File: config.mk
export PLATFORM = asap7
export DESIGN_NAME = clk_enable_sched
export DESIGN_NICKNAME = d
export VERILOG_FILES = /design/src/rtl/clk_enable_sched.sv
export SDC_FILE = /design/constraint.sdc
export NUM_CORES = 1
export LEC_CHECK = 0
export BUFFER_PORTS_ARGS = -buffer_cell BUFx2_ASAP7_75t_R
export CORE_UTILIZATION = 50
export CORNER = TC
export CTS_BUF_LIST = BUFx4_ASAP7_75t_R
export CTS_CLUSTER_DIAMETER = 20
export DETAILED_ROUTE_END_ITERATION = 8
export PLACE_DENSITY_LB_ADDON = 0.08
export SYNTH_ARGS = -nofsm -noshare
export SYNTH_HDL_FRONTEND = slang
export SYNTH_SLANG_ARGS = --single-unit
File: constraint.sdc
# times in ps, capacitances in fF
create_clock -name CLK_IN -period 2760 [get_ports CLK_IN]
set_input_delay 828 -clock CLK_IN [delete_from_list [all_inputs] [get_ports CLK_IN]]
set_output_delay 828 -clock CLK_IN [all_outputs]
set_load 3 [all_outputs]
File: src/rtl/clk_enable_sched.sv
// Shared clock-enable scheduler: per-channel divisor counters with tick pulses, optional phase outputs,
// run/stop FSM and shadowed divisor updates. Define PHASE_OUT_EN to build the phase toggle flops.
module clk_enable_sched #(
  parameter int              NCH         = 4,
  parameter int              CW          = 32,
  parameter int              SELW        = 2,
  parameter logic [CW-1:0]   DEFAULT_DIV = 100
) (
  input  logic             CLK_IN,
  input  logic             clr,
  input  logic             run,
  input  logic             cfg_we,
  input  logic [SELW-1:0]  cfg_sel,
  input  logic [CW-1:0]    cfg_div,
  output logic             cfg_ack,
  output logic [NCH-1:0]   tick,
  output logic [NCH-1:0]   phase,
  output logic             busy
);

  typedef enum logic [1:0] {IDLE, SYNC, RUN} state_t;

  state_t state_q, state_d;
  logic   busy_q;
  logic   ack_q;
  logic   counting;

  always_comb begin
    state_d = state_q;
    case (state_q)
      IDLE:    if (run) state_d = SYNC;
      SYNC:    state_d = run ? RUN : IDLE;
      RUN:     if (!run) state_d = IDLE;
      default: state_d = IDLE;
    endcase
  end

  // Channels only advance while running and not being stopped this edge.
  assign counting = (state_q == RUN) && run;

  always_ff @(posedge CLK_IN or posedge clr) begin
    if (clr) begin
      state_q <= IDLE;
      busy_q  <= 1'b0;
      ack_q   <= 1'b0;
    end else begin
      state_q <= state_d;
      busy_q  <= (state_d != IDLE);
      ack_q   <= cfg_we;
    end
  end

  assign busy    = busy_q;
  assign cfg_ack = ack_q;

  for (genvar gi = 0; gi < NCH; gi++) begin : g_ch
    logic [CW-1:0] cnt_q, cnt_d;
    logic [CW-1:0] div_q, div_d;
    logic [CW-1:0] shadow_q, shadow_d;
    logic          pend_q, pend_d;
    logic          tick_q, tick_d;
    logic          term;
    logic          wr;

    assign wr   = cfg_we && (cfg_sel == SELW'(gi));
    assign term = counting && (cnt_q == div_q);

    always_comb begin
      cnt_d    = '0;
      div_d    = div_q;
      shadow_d = shadow_q;
      pend_d   = pend_q;
      tick_d   = 1'b0;
      if (counting) begin
        cnt_d  = term ? '0 : cnt_q + CW'(1);
        tick_d = term;
      end
      if (term) begin
        div_d  = pend_q ? shadow_q : div_q;
        pend_d = 1'b0;
      end
      // Outside RUN, or on the terminal edge itself, a write takes effect at once.
      if (wr) begin
        shadow_d = cfg_div;
        if ((state_q != RUN) || term) begin
          div_d  = cfg_div;
          pend_d = 1'b0;
        end else begin
          pend_d = 1'b1;
        end
      end
    end

    always_ff @(posedge CLK_IN or posedge clr) begin
      if (clr) begin
        cnt_q    <= '0;
        div_q    <= DEFAULT_DIV;
        shadow_q <= DEFAULT_DIV;
        pend_q   <= 1'b0;
        tick_q   <= 1'b0;
      end else begin
        cnt_q    <= cnt_d;
        div_q    <= div_d;
        shadow_q <= shadow_d;
        pend_q   <= pend_d;
        tick_q   <= tick_d;
      end
    end

    assign tick[gi] = tick_q;

`ifdef PHASE_OUT_EN
    logic phase_q;
    always_ff @(posedge CLK_IN or posedge clr) begin
      if (clr) begin
        phase_q <= 1'b0;
      end else if (!counting) begin
        phase_q <= 1'b0;
      end else if (term) begin
        phase_q <= ~phase_q;
      end
    end
    assign phase[gi] = phase_q;
`else
    assign phase[gi] = 1'b0;
`endif
  end

endmodule

# ---- After elaboration in Yosys (flattened, before gate mapping)
# Cells that the tools add are included.
dict set report op_classes {
  n_shift 0
  n_mul 0
  n_div 0
  n_eq_ne 10
  n_addsub 4
  bitwise 0
  order_cmp 0
  n_reduce_logical 20
  mux 44
}
# op n
set op_table {}
lappend op_table {{32-bit 2-to-1 mux} 24}
lappend op_table {{32-bit by 1-bit adder with 32-bit output (second input constant)} 4}
lappend op_table {{32-bit == test} 4}
lappend op_table {{1-bit 2-to-1 mux} 16}
lappend op_table {{2-bit nonzero test} 5}
lappend op_table {{1-bit logical AND} 9}
lappend op_table {{2-bit == test (second input constant)} 3}
lappend op_table {{2-bit 2-to-1 mux} 3}
lappend op_table {{2-bit case mux with 3 select lines} 1}
lappend op_table {{2-bit by 1-bit == test with 1-bit output (second input constant)} 2}
lappend op_table {{2-bit logical NOT} 2}
lappend op_table {{1-bit logical OR} 4}
lappend op_table {{2-bit != test (second input constant)} 1}
dict set report word_totals {
  input_bits 38
  elab_cells 101
  reg_bits 396
  latchBits 0
  memories 0
  romBits 0
  ramBits 0
}

# ---- Logic depth before layout (Yosys ltp)
# Gate-level depths: netlist (run 1).
dict set report depth {
  ltp_word 6
  depth_mapped 10
  depth_no_buf 7
}

# ---- Least setup slack after synthesis (run 1)
# Ideal clock, no wire load.
dict set report synth_path {
  path_kind {input to register}
  from {input run}
  to {register g_ch[3].div_q[0]}
  arrival_ps 1101.7
  setup_ps 18.8
  path_slack_ps 1639.5
  t_required_ps 2741.2
  stages 9
  cell_sequence {INVx1 -> OR3x1 -> OR5x1 -> OR4x1 -> BUFx2 -> OA21x2 -> NOR2x1 -> BUFx2 -> OA21x2}
}
dict set report synth_via {
  elab_chain_cells 5
}
# element line
set synth_lines {}
lappend synth_lines {{start: declaration} 11} ;# input logic run,
lappend synth_lines {{1-bit logical AND *} 39} ;# assign counting = (state_q == RUN) && run;
lappend synth_lines {{1-bit logical AND *} 66} ;# assign term = counting && (cnt_q == div_q);
lappend synth_lines {{32-bit 2-to-1 mux / 1-bit logical OR (equally long branches)} {78, 85}}
lappend synth_lines {{32-bit 2-to-1 mux} 85} ;# if ((state_q != RUN) || term) begin
lappend synth_lines {{32-bit 2-to-1 mux *} 83} ;# if (wr) begin
lappend synth_lines {{end signal: assignment} 103} ;# div_q <= div_d;
lappend synth_lines {{end: declaration} 58} ;# logic [CW-1:0] div_q, div_d;
# Every way passes the cells marked *; elsewhere a longest branch is shown, timed or not.
# A chain may end at the register's enable or synchronous reset.

# ---- Worst setup path after layout (run 1)
dict set report layout_path {
  from {input run}
  to {register g_ch[2].div_q[3]}
}
dict set report layout_via {
  elab_chain_cells 5
}
# element line
set layout_lines {}
lappend layout_lines {{1-bit logical AND *} 39}
lappend layout_lines {{1-bit logical AND *} 66}
lappend layout_lines {{32-bit 2-to-1 mux / 1-bit logical OR (equally long branches)} {78, 85}}
lappend layout_lines {{32-bit 2-to-1 mux} 85}
lappend layout_lines {{32-bit 2-to-1 mux *} 83}
lappend layout_lines {{end signal: assignment} 103}
lappend layout_lines {{end: declaration} 58}
# Marked as above.

==> results of run 1 <==
==> where the power goes <==
group	internal [W]	total (W)	leakage [nW]	switching, W
logic	0.0000514	0.0000930	133	0.0000415
registers	0.000158	0.000178	67.4	0.0000196
clock network	0.0000714	0.000134	13.7	0.0000630
total	0.000281	0.000405	214	0.000124
==> area by class of cell <==
class | count | area, sq um
Tie cell | 400 | 17.50
Sequential cell | 396 | 150.1
Tap cell | 182 | 5.307
Clock inverter | 10 | 0.6415
Timing Repair Buffer | 60 | 4.797
Inverter | 105 | 4.636
Fill cell | 3149 | 271.6
Clock buffer | 110 | 11.23
Multi-Input combinational cell | 1358 | 140.5
==> critical path, stage by stage <==
cell and delay, ps:
BUFx2 22, INVx1 10, OR3x1 30, BUFx3 30, OR3x1 34, OR4x1 126
OAI21x1 156, NAND2x1 144, AO21x1 52
==> cells in the mapped netlist, types with 37 or more instances <==
library cell	instances
NAND2x1	198
XOR2x2	126
OA21x2	293
OR3x1	123
BUFx2	136
AOI21x1	97
AND3x1	160
AO21x1	64
DFFASRHQNx1	396
INVx1	105
AND2x2	63
OR2x2	37
OR4x1	74
==> through the flow <==
stage	hold slack [ps]	cell area, sq um
detailed placement	63.54	322.9
global route	66.48	334.7
floorplan	60.05	322.9
finish	64.04	334.7
global placement	62.19	322.9
CTS	63.90	334.7
==> flip-flops by register name (all words and copies together), names as in the netlist <==
name,flops
g_ch.pend_q,4
cfg_ack,1
g_ch.div_q,128
g_ch.tick_q,4
g_ch.cnt_q,128
busy,1
state_q,2
g_ch.shadow_q,128
==> routing by layer <==
layer / vias to the layer above / global-route usage / share of wire
M6: 0 / 0 / 0
M3: 1173 / 0.2319 / 0.49
M2: 12010 / 0.2978 / 0.38
M7: - / 0 / 0
M5: 0 / 0.02127 / 0.023
M1: 7274 / - / -
M4: 146 / 0.02319 / 0.10
==> cell families after synthesis <==
family	after synthesis
other cells	2
compound gates	524
xor+xnor	132
simple gates	702
buf+inv	243
flops	396
==> worst paths after layout <==
check | start | endpoint | slack [ps]
min reg2reg | g_ch[2].pend_q | g_ch[2].pend_q | 64
max in group asynchronous | clr | g_ch[2].shadow_q[6] | 1756
min | g_ch[2].pend_q | g_ch[2].pend_q | 64
max | run | g_ch[2].div_q[3] | 1398
min in group asynchronous | clr | g_ch[1].cnt_q[25] | 743
max reg2reg | g_ch[2].cnt_q[0] | g_ch[2].div_q[14] | 2054
==> reports/metrics.yaml, run 1 <==
yosys.area.top_type: "DFFASRHQNx1"
fin_ws_ps: 1398
vias_per_cell: 7.861
power_w: 0.0004054
grt_pass1_wl_mm: 10.44
yosys.area_share.adder: 0
clock_latency_ps: 105
yosys-top-cells-area: "DFFASRHQNx1, OA21x2, XOR2x2"
drive_gt1_frac: 0.2940
dp_hpwl_mm: 4.372
outcome: "finished clean"
dr_wl_m3_mm: 3.395
nNetsFinal: 2431
die_w_um: 26.72
fin_util: 0.5520
port_buffers: 43
synth_compound_area_frac: 0.1827
first_pass_iters: 4
hold_violations: 0
end_kind: "flip-flop"
drc_errors: 0
cts-hold-fix-buffers: 0
std_cell_rows: 91
dp_slack_ps: 1313
cts-resized-gates: 0
gp_congestion: 0.5798
synth_top_area_share: 0.4915
initial_core_util: 0.5038
dp.cells: 2501
p_leak_nw: 214.1
diodes: 0
synth_flop_cell: "DFFASRHQNx1"
grt_pass1_vias: 18330
finalCritPeriodShare: 0.4934
clockRootBuffer: "BUFx4"
min_path_type: "flip-flop to flip-flop"
slew_headroom: 0.1288
first_iter_violations: 576
overflow: 0
syn_inst: 1999
core_area_sq_um: 606.3
io_pins: 48
routedWlPerCell_um: 2.626
vias: 20600
worstMarginPinSlew_ps: 278.8
critPathKind: "input pin to flip-flop"
avgSynthCellArea_sq_um: 0.1528
cap_violations: 0
cp_max_fo: 35
finalSetupViolations: 0
synth-xor-area-share: 0.06931
tns_ps: 0
die_h_um: 26.72
async_flop_share: 1.000
wl_m4_um: 688
synthesis.area_sq_um: 305.5
cts_tree: "built"
required_ps: 2854
final.min_clock_period_ps: 1362
clockBufferDepth: 3
globalRouteTotalUtil: 0.1166
postRouteAntennaNets: 0
synth_comb_area_leader: "simple AND/OR/NAND/NOR gates"
irDropWorstVdd_mv: 0.3312
yosys_warnings: 1
cp.arrival_ps: 1455
routed_wl_mm: 6.882
post-cts-setup-buffers: 0
synthSimpleGateAreaFrac: 0.2080
cts_buffers: 72
fin_worst_skew_ps: 7.354
synth-seq-area-share: 0.4915
wl_m2_mm: 2.643
fin_cells: 2621
clkSinkCount: 396
area_delta_synth_final_pct: 9.585
synth.distinct_cells: 31
final_cell_mix: "DFFASRHQNx1, TIEHIx1, OA21x2"
grt_max_degree: 100
critPathLaunchType: "input pin"
hold_depth: 1
dieArea_sq_um: 713.7
htreeDepth: 3
max_freq_mhz: 734.3
synth_seq_cells: 396
rsz0062_at_grt: "false"
slew_violations: 0
powerDensity_mw_per_mm2: 1211
ff2ff_path_depth: 7
clk_pin_slew_ps: 18
No activity file was read; power rests on OpenSTA's default activity.
==> run 2: changes to the inputs <==
--- a/config.mk
+++ b/config.mk
@@ -5,6 +5,7 @@
 export SDC_FILE = /design/constraint.sdc
 export NUM_CORES = 1
 export LEC_CHECK = 0
+export ABC_AREA = 1
 export BUFFER_PORTS_ARGS = -buffer_cell BUFx2_ASAP7_75t_R
 export CORE_UTILIZATION = 50
 export CORNER = TC
==> constraint.sdc (replaced) <==
# times in ps, capacitances in fF
create_clock -name CLK_IN -period 1220 [get_ports CLK_IN]
set_input_delay 366 -clock CLK_IN [delete_from_list [all_inputs] [get_ports CLK_IN]]
set_output_delay 366 -clock CLK_IN [all_outputs]
set_load 3 [all_outputs]
==> run 2 against run 1 <==
Synthesized cell count is 40% higher. Combinational power rose to 3.1 times the previous value. Register-to-register slack got worse by 1400 ps. Largest cell class is now multi-input gates. Clock power rose by 140%. Worst setup slack got worse by 930 ps. Global-route usage up 0.14 points. Worst hold slack got worse by 7.2 ps. Sequential power increased by 130%. Largest power group unchanged. Die area is 25% higher. Sequential share of layout area decreased by 9.2 points.
==> reports/metrics.yaml, run 2 <==
worstMarginPinSlew_ps: 297.6
vias: 25520
yosys.area.top_type: "DFFASRHQNx1"
io_pins: 48
yosys_warnings: 1
synth.distinct_cells: 37
fin_ws_ps: 466.3
outcome: "finished clean"
port_buffers: 43
die_w_um: 29.87
power_w: 0.001007
postRouteAntennaNets: 0
cpMostUsedCell: "NOR2x1"
crit_slowest_cell: "NOR2x2"
nNetsFinal: 3241
drc_errors: 0
min_path_type: "flip-flop to flip-flop"
slowest_delay_ps: 133
multi_input_area_sq_um: 211.5
initial_core_util: 0.5072
p_seq_frac: 0.404
grt_pass1_wl_mm: 13.29
yosysMostFrequentCell: "NOR2x1"
cts_tree: "built"
critPathKind: "input pin to flip-flop"
final_cell_mix: "NOR2x1, DFFASRHQNx1, TIEHIx1"
avgSynthCellArea_sq_um: 0.1390
dr_wl_m3_mm: 4.499
area_delta_synth_final_pct: 8.453
grt_max_degree: 127
seqCellArea_sq_um: 150.1
reg_top3: "g_ch.cnt_q x128, g_ch.div_q x128, g_ch.shadow_q x128"
grt_pass1_vias: 23240
cap_violations: 0
std_cell_rows: 102
fill_cells: 4200
gp_congestion: 0.5881
yosys-top-cells-area: "DFFASRHQNx1, NOR2x1, NAND3x1"
overflow: 0
die_h_um: 29.87
final_common_cell: "NOR2x1"
synth_seq_cells: 396
slew_violations: 0
cts-resized-gates: 0
tns_ps: 0
rsz0062_at_grt: "false"
p_leak_nw: 266.0
finalCritPeriodShare: 0.6178
cp.arrival_ps: 838
slew_headroom: 0.07004
wl_m2_mm: 3.376
synth-seq-area-share: 0.3865
net-switching-power_w: 0.0003708
irDropWorstVdd_mv: 0.8031
required_ps: 1305
drive_gt1_frac: 0.1756
cts-hold-fix-buffers: 0
power_frac_clock: 0.313
globalRouteTotalUtil: 0.1180
htreeDepth: 3
cp_max_fo: 33
cp_cell_sequence: "BUFx2, NAND3x2, NOR3x1, NAND2x1, NOR2x1, AOI21x1, NOR2x2, NOR2x1, NOR2x1, NAND2x1"
routedWlPerCell_um: 2.498
fin_worst_skew_ps: 10.56
post-cts-setup-buffers: 0
core_area_sq_um: 765.9
clock_latency_ps: 109
clockRootBuffer: "BUFx4"
finalSetupViolations: 0
powerDensity_mw_per_mm2: 2390
first_iter_violations: 396
vias_per_cell: 7.263
synth_common_cells: "NOR2x1, DFFASRHQNx1, INVx1, NAND2x1, NAND3x1"
clkSinkCount: 396
critPathLaunchType: "input pin"
synthesis.area_sq_um: 388.4
p_sw_frac: 0.3683
dp_hpwl_mm: 6.143
dieArea_sq_um: 892.3
clk_pin_slew_ps: 17
final.min_clock_period_ps: 753.7
synth_flop_cell: "DFFASRHQNx1"
hold_violations: 0
diodes: 0
routed_wl_mm: 8.777
clockBufferDepth: 3
dp_slack_ps: 358.3
async_flop_share: 1.000
syn_inst: 2795
synth_top_area_share: 0.3865
cts_buffers: 76
max_freq_mhz: 1327
first_pass_iters: 5
pwr-share-comb: 0.284
end_kind: "flip-flop"
cell_internal_pwr_w: 0.0006358
wl_m4_um: 759
run 2: changes by cell type after synthesis, moves of 55 or more:
cell     delta
AND2x2     +55
AND3x1     -80
INVx1     +248
NAND2x1    +99
NAND3x1   +204
NOR2x1    +405
NOR3x1     +81
OA21x2    -244
OAI21x1    +74
OR3x1     -100
XNOR2x2    +59
run 2: power by group through the flow:
| stage | Combinational (W) | Clock [W] | Sequential, W |
|---|---|---|---|
| 4_1_cts | 0.000285 | 0.000318 | 0.000407 |
| 6_report | 0.000286 | 0.000315 | 0.000406 |
| 3_5_place_dp | 0.000284 | 0 | 0.000414 |
| 5_1_grt | 0.000300 | 0.000335 | 0.000410 |
| 2_1_floorplan | 0.000258 | 0 | 0.000404 |
| 3_3_place_gp | 0.000282 | 0 | 0.000413 |
run 2: cells by family after synthesis:
group | Yosys count | synth area share
buffers and inverters | 502 | 0.06869
other | 2 | 0.0002252
and+or+nand+nor | 1303 | 0.3516
AOI/OAI and AO/OA | 417 | 0.1206
xor gates and xnor gates | 175 | 0.07237
DFF | 396 | 0.3865
run 2: path summary, 6_finish.rpt:
| check | startpoint | endpoint | slack, ps | depth (start not counted) |
|---|---|---|---|---|
| max | run | g_ch[3].div_q[25] | 466 | 10 |
| min | g_ch[1].shadow_q[4] | g_ch[1].shadow_q[4] | 57 | 1 |
| max reg2reg | state_q[1] | g_ch[3].div_q[25] | 673 | 10 |
| min reg2reg | g_ch[1].shadow_q[4] | g_ch[1].shadow_q[4] | 57 | 1 |
| max in group asynchronous | clr | g_ch[1].div_q[5] | 654 | 3 |
| min in group asynchronous | clr | g_ch[3].cnt_q[25] | 276 | 2 |
run 2: layout make-up:
| cell class | count | area share |
|---|---|---|
| inverter | 357 | 0.03752 |
| clock inverter | 25 | 0.003496 |
| clock buffer | 108 | 0.02617 |
| timing repair buffer | 77 | 0.01506 |
| tap | 256 | 0.01772 |
| multi-input combinational | 1895 | 0.5022 |
| tie | 400 | 0.04153 |
| sequential | 396 | 0.3563 |
run 2: through the flow:
step	instances	util	cell area (sq um)	hold WS (ps)
5_1_grt	3514	0.5500	421.3	58.97
6_report	3514	0.5500	421.3	56.82
3_5_place_dp	3381	0.5337	408.8	58.09
4_1_cts	3514	0.5500	421.3	57.62
2_1_floorplan	3193	-	405.8	56.04
3_3_place_gp	3381	0.5337	408.8	57.44
run 2: per-layer routing:
layer  up-vias  track usage  part of all wire
M6           0            0                 0
M1        9336            -                 -
M7           -            0                 0
M4         142      0.02454             0.086
M5           0      0.01817             0.016
M2       14810       0.2835              0.38
M3        1239       0.2489              0.51
run 2: critical path: cells and delay by family:
family | cells | cell delay (ps)
AOI/OAI and AO/OA | 1 | 91
buffers and inverters | 1 | 30
and+or+nand+nor | 8 | 328
==> run 3: changes to the inputs <==
--- a/config.mk
+++ b/config.mk
@@ -5,7 +5,7 @@
 export SDC_FILE = /design/constraint.sdc
 export NUM_CORES = 1
 export LEC_CHECK = 0
-export ABC_AREA = 1
+export ABC_AREA = 0
 export BUFFER_PORTS_ARGS = -buffer_cell BUFx2_ASAP7_75t_R
 export CORE_UTILIZATION = 50
 export CORNER = TC
==> constraint.sdc (replaced) <==
# times in ps, capacitances in fF
create_clock -name CLK_IN -period 705 [get_ports CLK_IN]
set_input_delay 211.5 -clock CLK_IN [delete_from_list [all_inputs] [get_ports CLK_IN]]
set_output_delay 211.5 -clock CLK_IN [all_outputs]
set_load 3 [all_outputs]
==> run 3 against run 2 <==
The flow now finishes with violations (max-slew violations). Power grew 59%. Critical endpoint is now g_ch[3].cnt_q[8]. Largest cell class is now flip-flops and latches. Clock power up 70%. Non-clock buffer count grew 9. Highest routed layer unchanged.
==> reports/metrics.yaml, run 3 (synthesized netlist as in run 1, its figures left out) <==
required_ps: 799
gp_congestion: 0.5721
cts-resized-gates: 0
slew_violations: 75
fin_cells: 2656
path_delay_family: "simple AND/OR/NAND/NOR gates"
initial_core_util: 0.5038
cts-hold-fix-buffers: 0
cap_violations: 0
power_w: 0.001600
cp_cell_sequence: "BUFx2, INVx1, OR3x1, BUFx3, OR5x1, OR4x1, BUFx6f, OR2x2, AND3x1, BUFx3, AND2x2"
ff2ff_setup_slack_ps: 216
vias_per_cell: 7.889
irDropWorstVdd_mv: 1.286
rr_startpoint: "g_ch[0].cnt_q[9]"
cts_buffers: 75
final.min_clock_period_ps: 514.1
tns_ps: 0
min_path_type: "flip-flop to flip-flop"
first_pass_iters: 4
ff2ff_path_depth: 9
path_buf_inv: 5
die_h_um: 26.72
diodes: 0
crit_slowest_cell: "BUFx3"
max_freq_mhz: 1945
vias: 20950
cts_tree: "built"
grt_pass1_wl_mm: 10.46
postRouteAntennaNets: 0
std_cell_rows: 91
first_iter_violations: 502
dieArea_sq_um: 713.7
end_kind: "flip-flop"
powerDensity_mw_per_mm2: 4730
hp-start: "g_ch[2].pend_q"
finalSetupViolations: 0
fill_cells: 3269
die_w_um: 26.72
overflow: 0
clkSinkCount: 396
nNetsFinal: 2460
slew_headroom: -0.1966
rr_endpoint: "g_ch[0].div_q[13]"
critPathKind: "input pin to flip-flop"
dp_hpwl_mm: 4.482
p_leak_nw: 220.6
grt_pass1_vias: 18580
globalRouteTotalUtil: 0.1167
reg_top3: "g_ch.cnt_q x128, g_ch.div_q x128, g_ch.shadow_q x128"
routedWlPerCell_um: 2.595
finalCritPeriodShare: 0.7292
io_pins: 48
post-cts-setup-buffers: 0
crit_end: "g_ch[3].cnt_q[8]"
htreeDepth: 3
critPathLaunchType: "input pin"
rsz0062_at_grt: "false"
core_area_sq_um: 606.3
crit_start: "run"
clockRootBuffer: "BUFx4"
drc_errors: 0
fin_hold_ws_ps: 64.00
fin_util: 0.5577
port_buffers: 43
outcome: "finished with violations"
final_cell_mix: "DFFASRHQNx1, TIEHIx1, OA21x2"
hold_violations: 0
dp.cells: 2527
cpMostUsedCell: "BUFx3"
worstMarginPinSlew_ps: 382.9
clockBufferDepth: 3
drive_gt1_frac: 0.3040
clk_pin_slew_ps: 17
area_delta_synth_final_pct: 10.70
routed_wl_mm: 6.892
slowest_delay_ps: 51
grt_max_degree: 113
clock_latency_ps: 105
cp.arrival_ps: 608
path_depth: 11
cp_max_fo: 35
fin_worst_skew_ps: 7.052
violations: "max-slew violations"
run 3: changes by cell type in the layout (fill, tap and decap cells not counted), sizes merged, moves of 42 or more:
cell,change
OR4,+46
XNOR2,-62
NAND2,-103
AOI21,-42
NOR3,-81
NAND3,-205
NOR2,-409
OR3,+100
AND3,+80
OA21,+244
AND2,-54
OAI21,-74
INV,-259
run 3: area by class of cell:
cell class                      instances  area, sq um  area share
Sequential cell                       396        150.1      0.4439
Multi-Input combinational cell       1358        140.5      0.4155
Tie cell                              400        17.50     0.05174
Clock buffer                          111        11.33     0.03350
Timing Repair Buffer                   86        7.596     0.02246
Tap cell                              182        5.307     0.01570
Inverter                              105        4.739     0.01401
Clock inverter                         18        1.050    0.003105
run 3: worst min path at each step:
stage,end,slack [ps],depth (start not counted)
after floorplan,g_ch[2].pend_q,60,1
final,g_ch[2].pend_q,64,1
after CTS,g_ch[2].pend_q,63,1
after global routing,g_ch[2].pend_q,66,1
after global placement,g_ch[2].pend_q,62,1
after detailed placement,g_ch[2].pend_q,63,1
run 3: power breakdown:
group | switching (W) | internal (W)
sequential | 0.0000718 | 0.000620
clock | 0.000252 | 0.000284
combinational | 0.000167 | 0.000204
total | 0.000491 | 0.00111
run 3: per-layer routing:
metal	wire, um	track usage	up-vias
M7	0	0	-
M6	0	0	0
M3	3426	0.2361	1208
M4	664	0.02553	151
M5	136	0.01912	0
M2	2664	0.2932	12260
M1	-	-	7338
run 3: metrics by stage:
| step | setup WS, ps | area (sq um) |
|---|---|---|
| floorplan | 102.8 | 322.9 |
| global placement | 90.16 | 325.8 |
| detailed placement | 90.39 | 325.8 |
| CTS | 197.8 | 338.1 |
| global route | 189.5 | 338.1 |
| finish | 190.9 | 338.1 |
run 3: worst reg2reg max path, stage by stage, from the launching register on:
cell and delay (ps):
DFFASRHQNx1 79, XOR2x2 42, OR4x1 34, OR5x1 49, OR4x1 64, BUFx3 44
OA21x2 35, NOR2x1 24, BUFx3 51, OA21x2 47
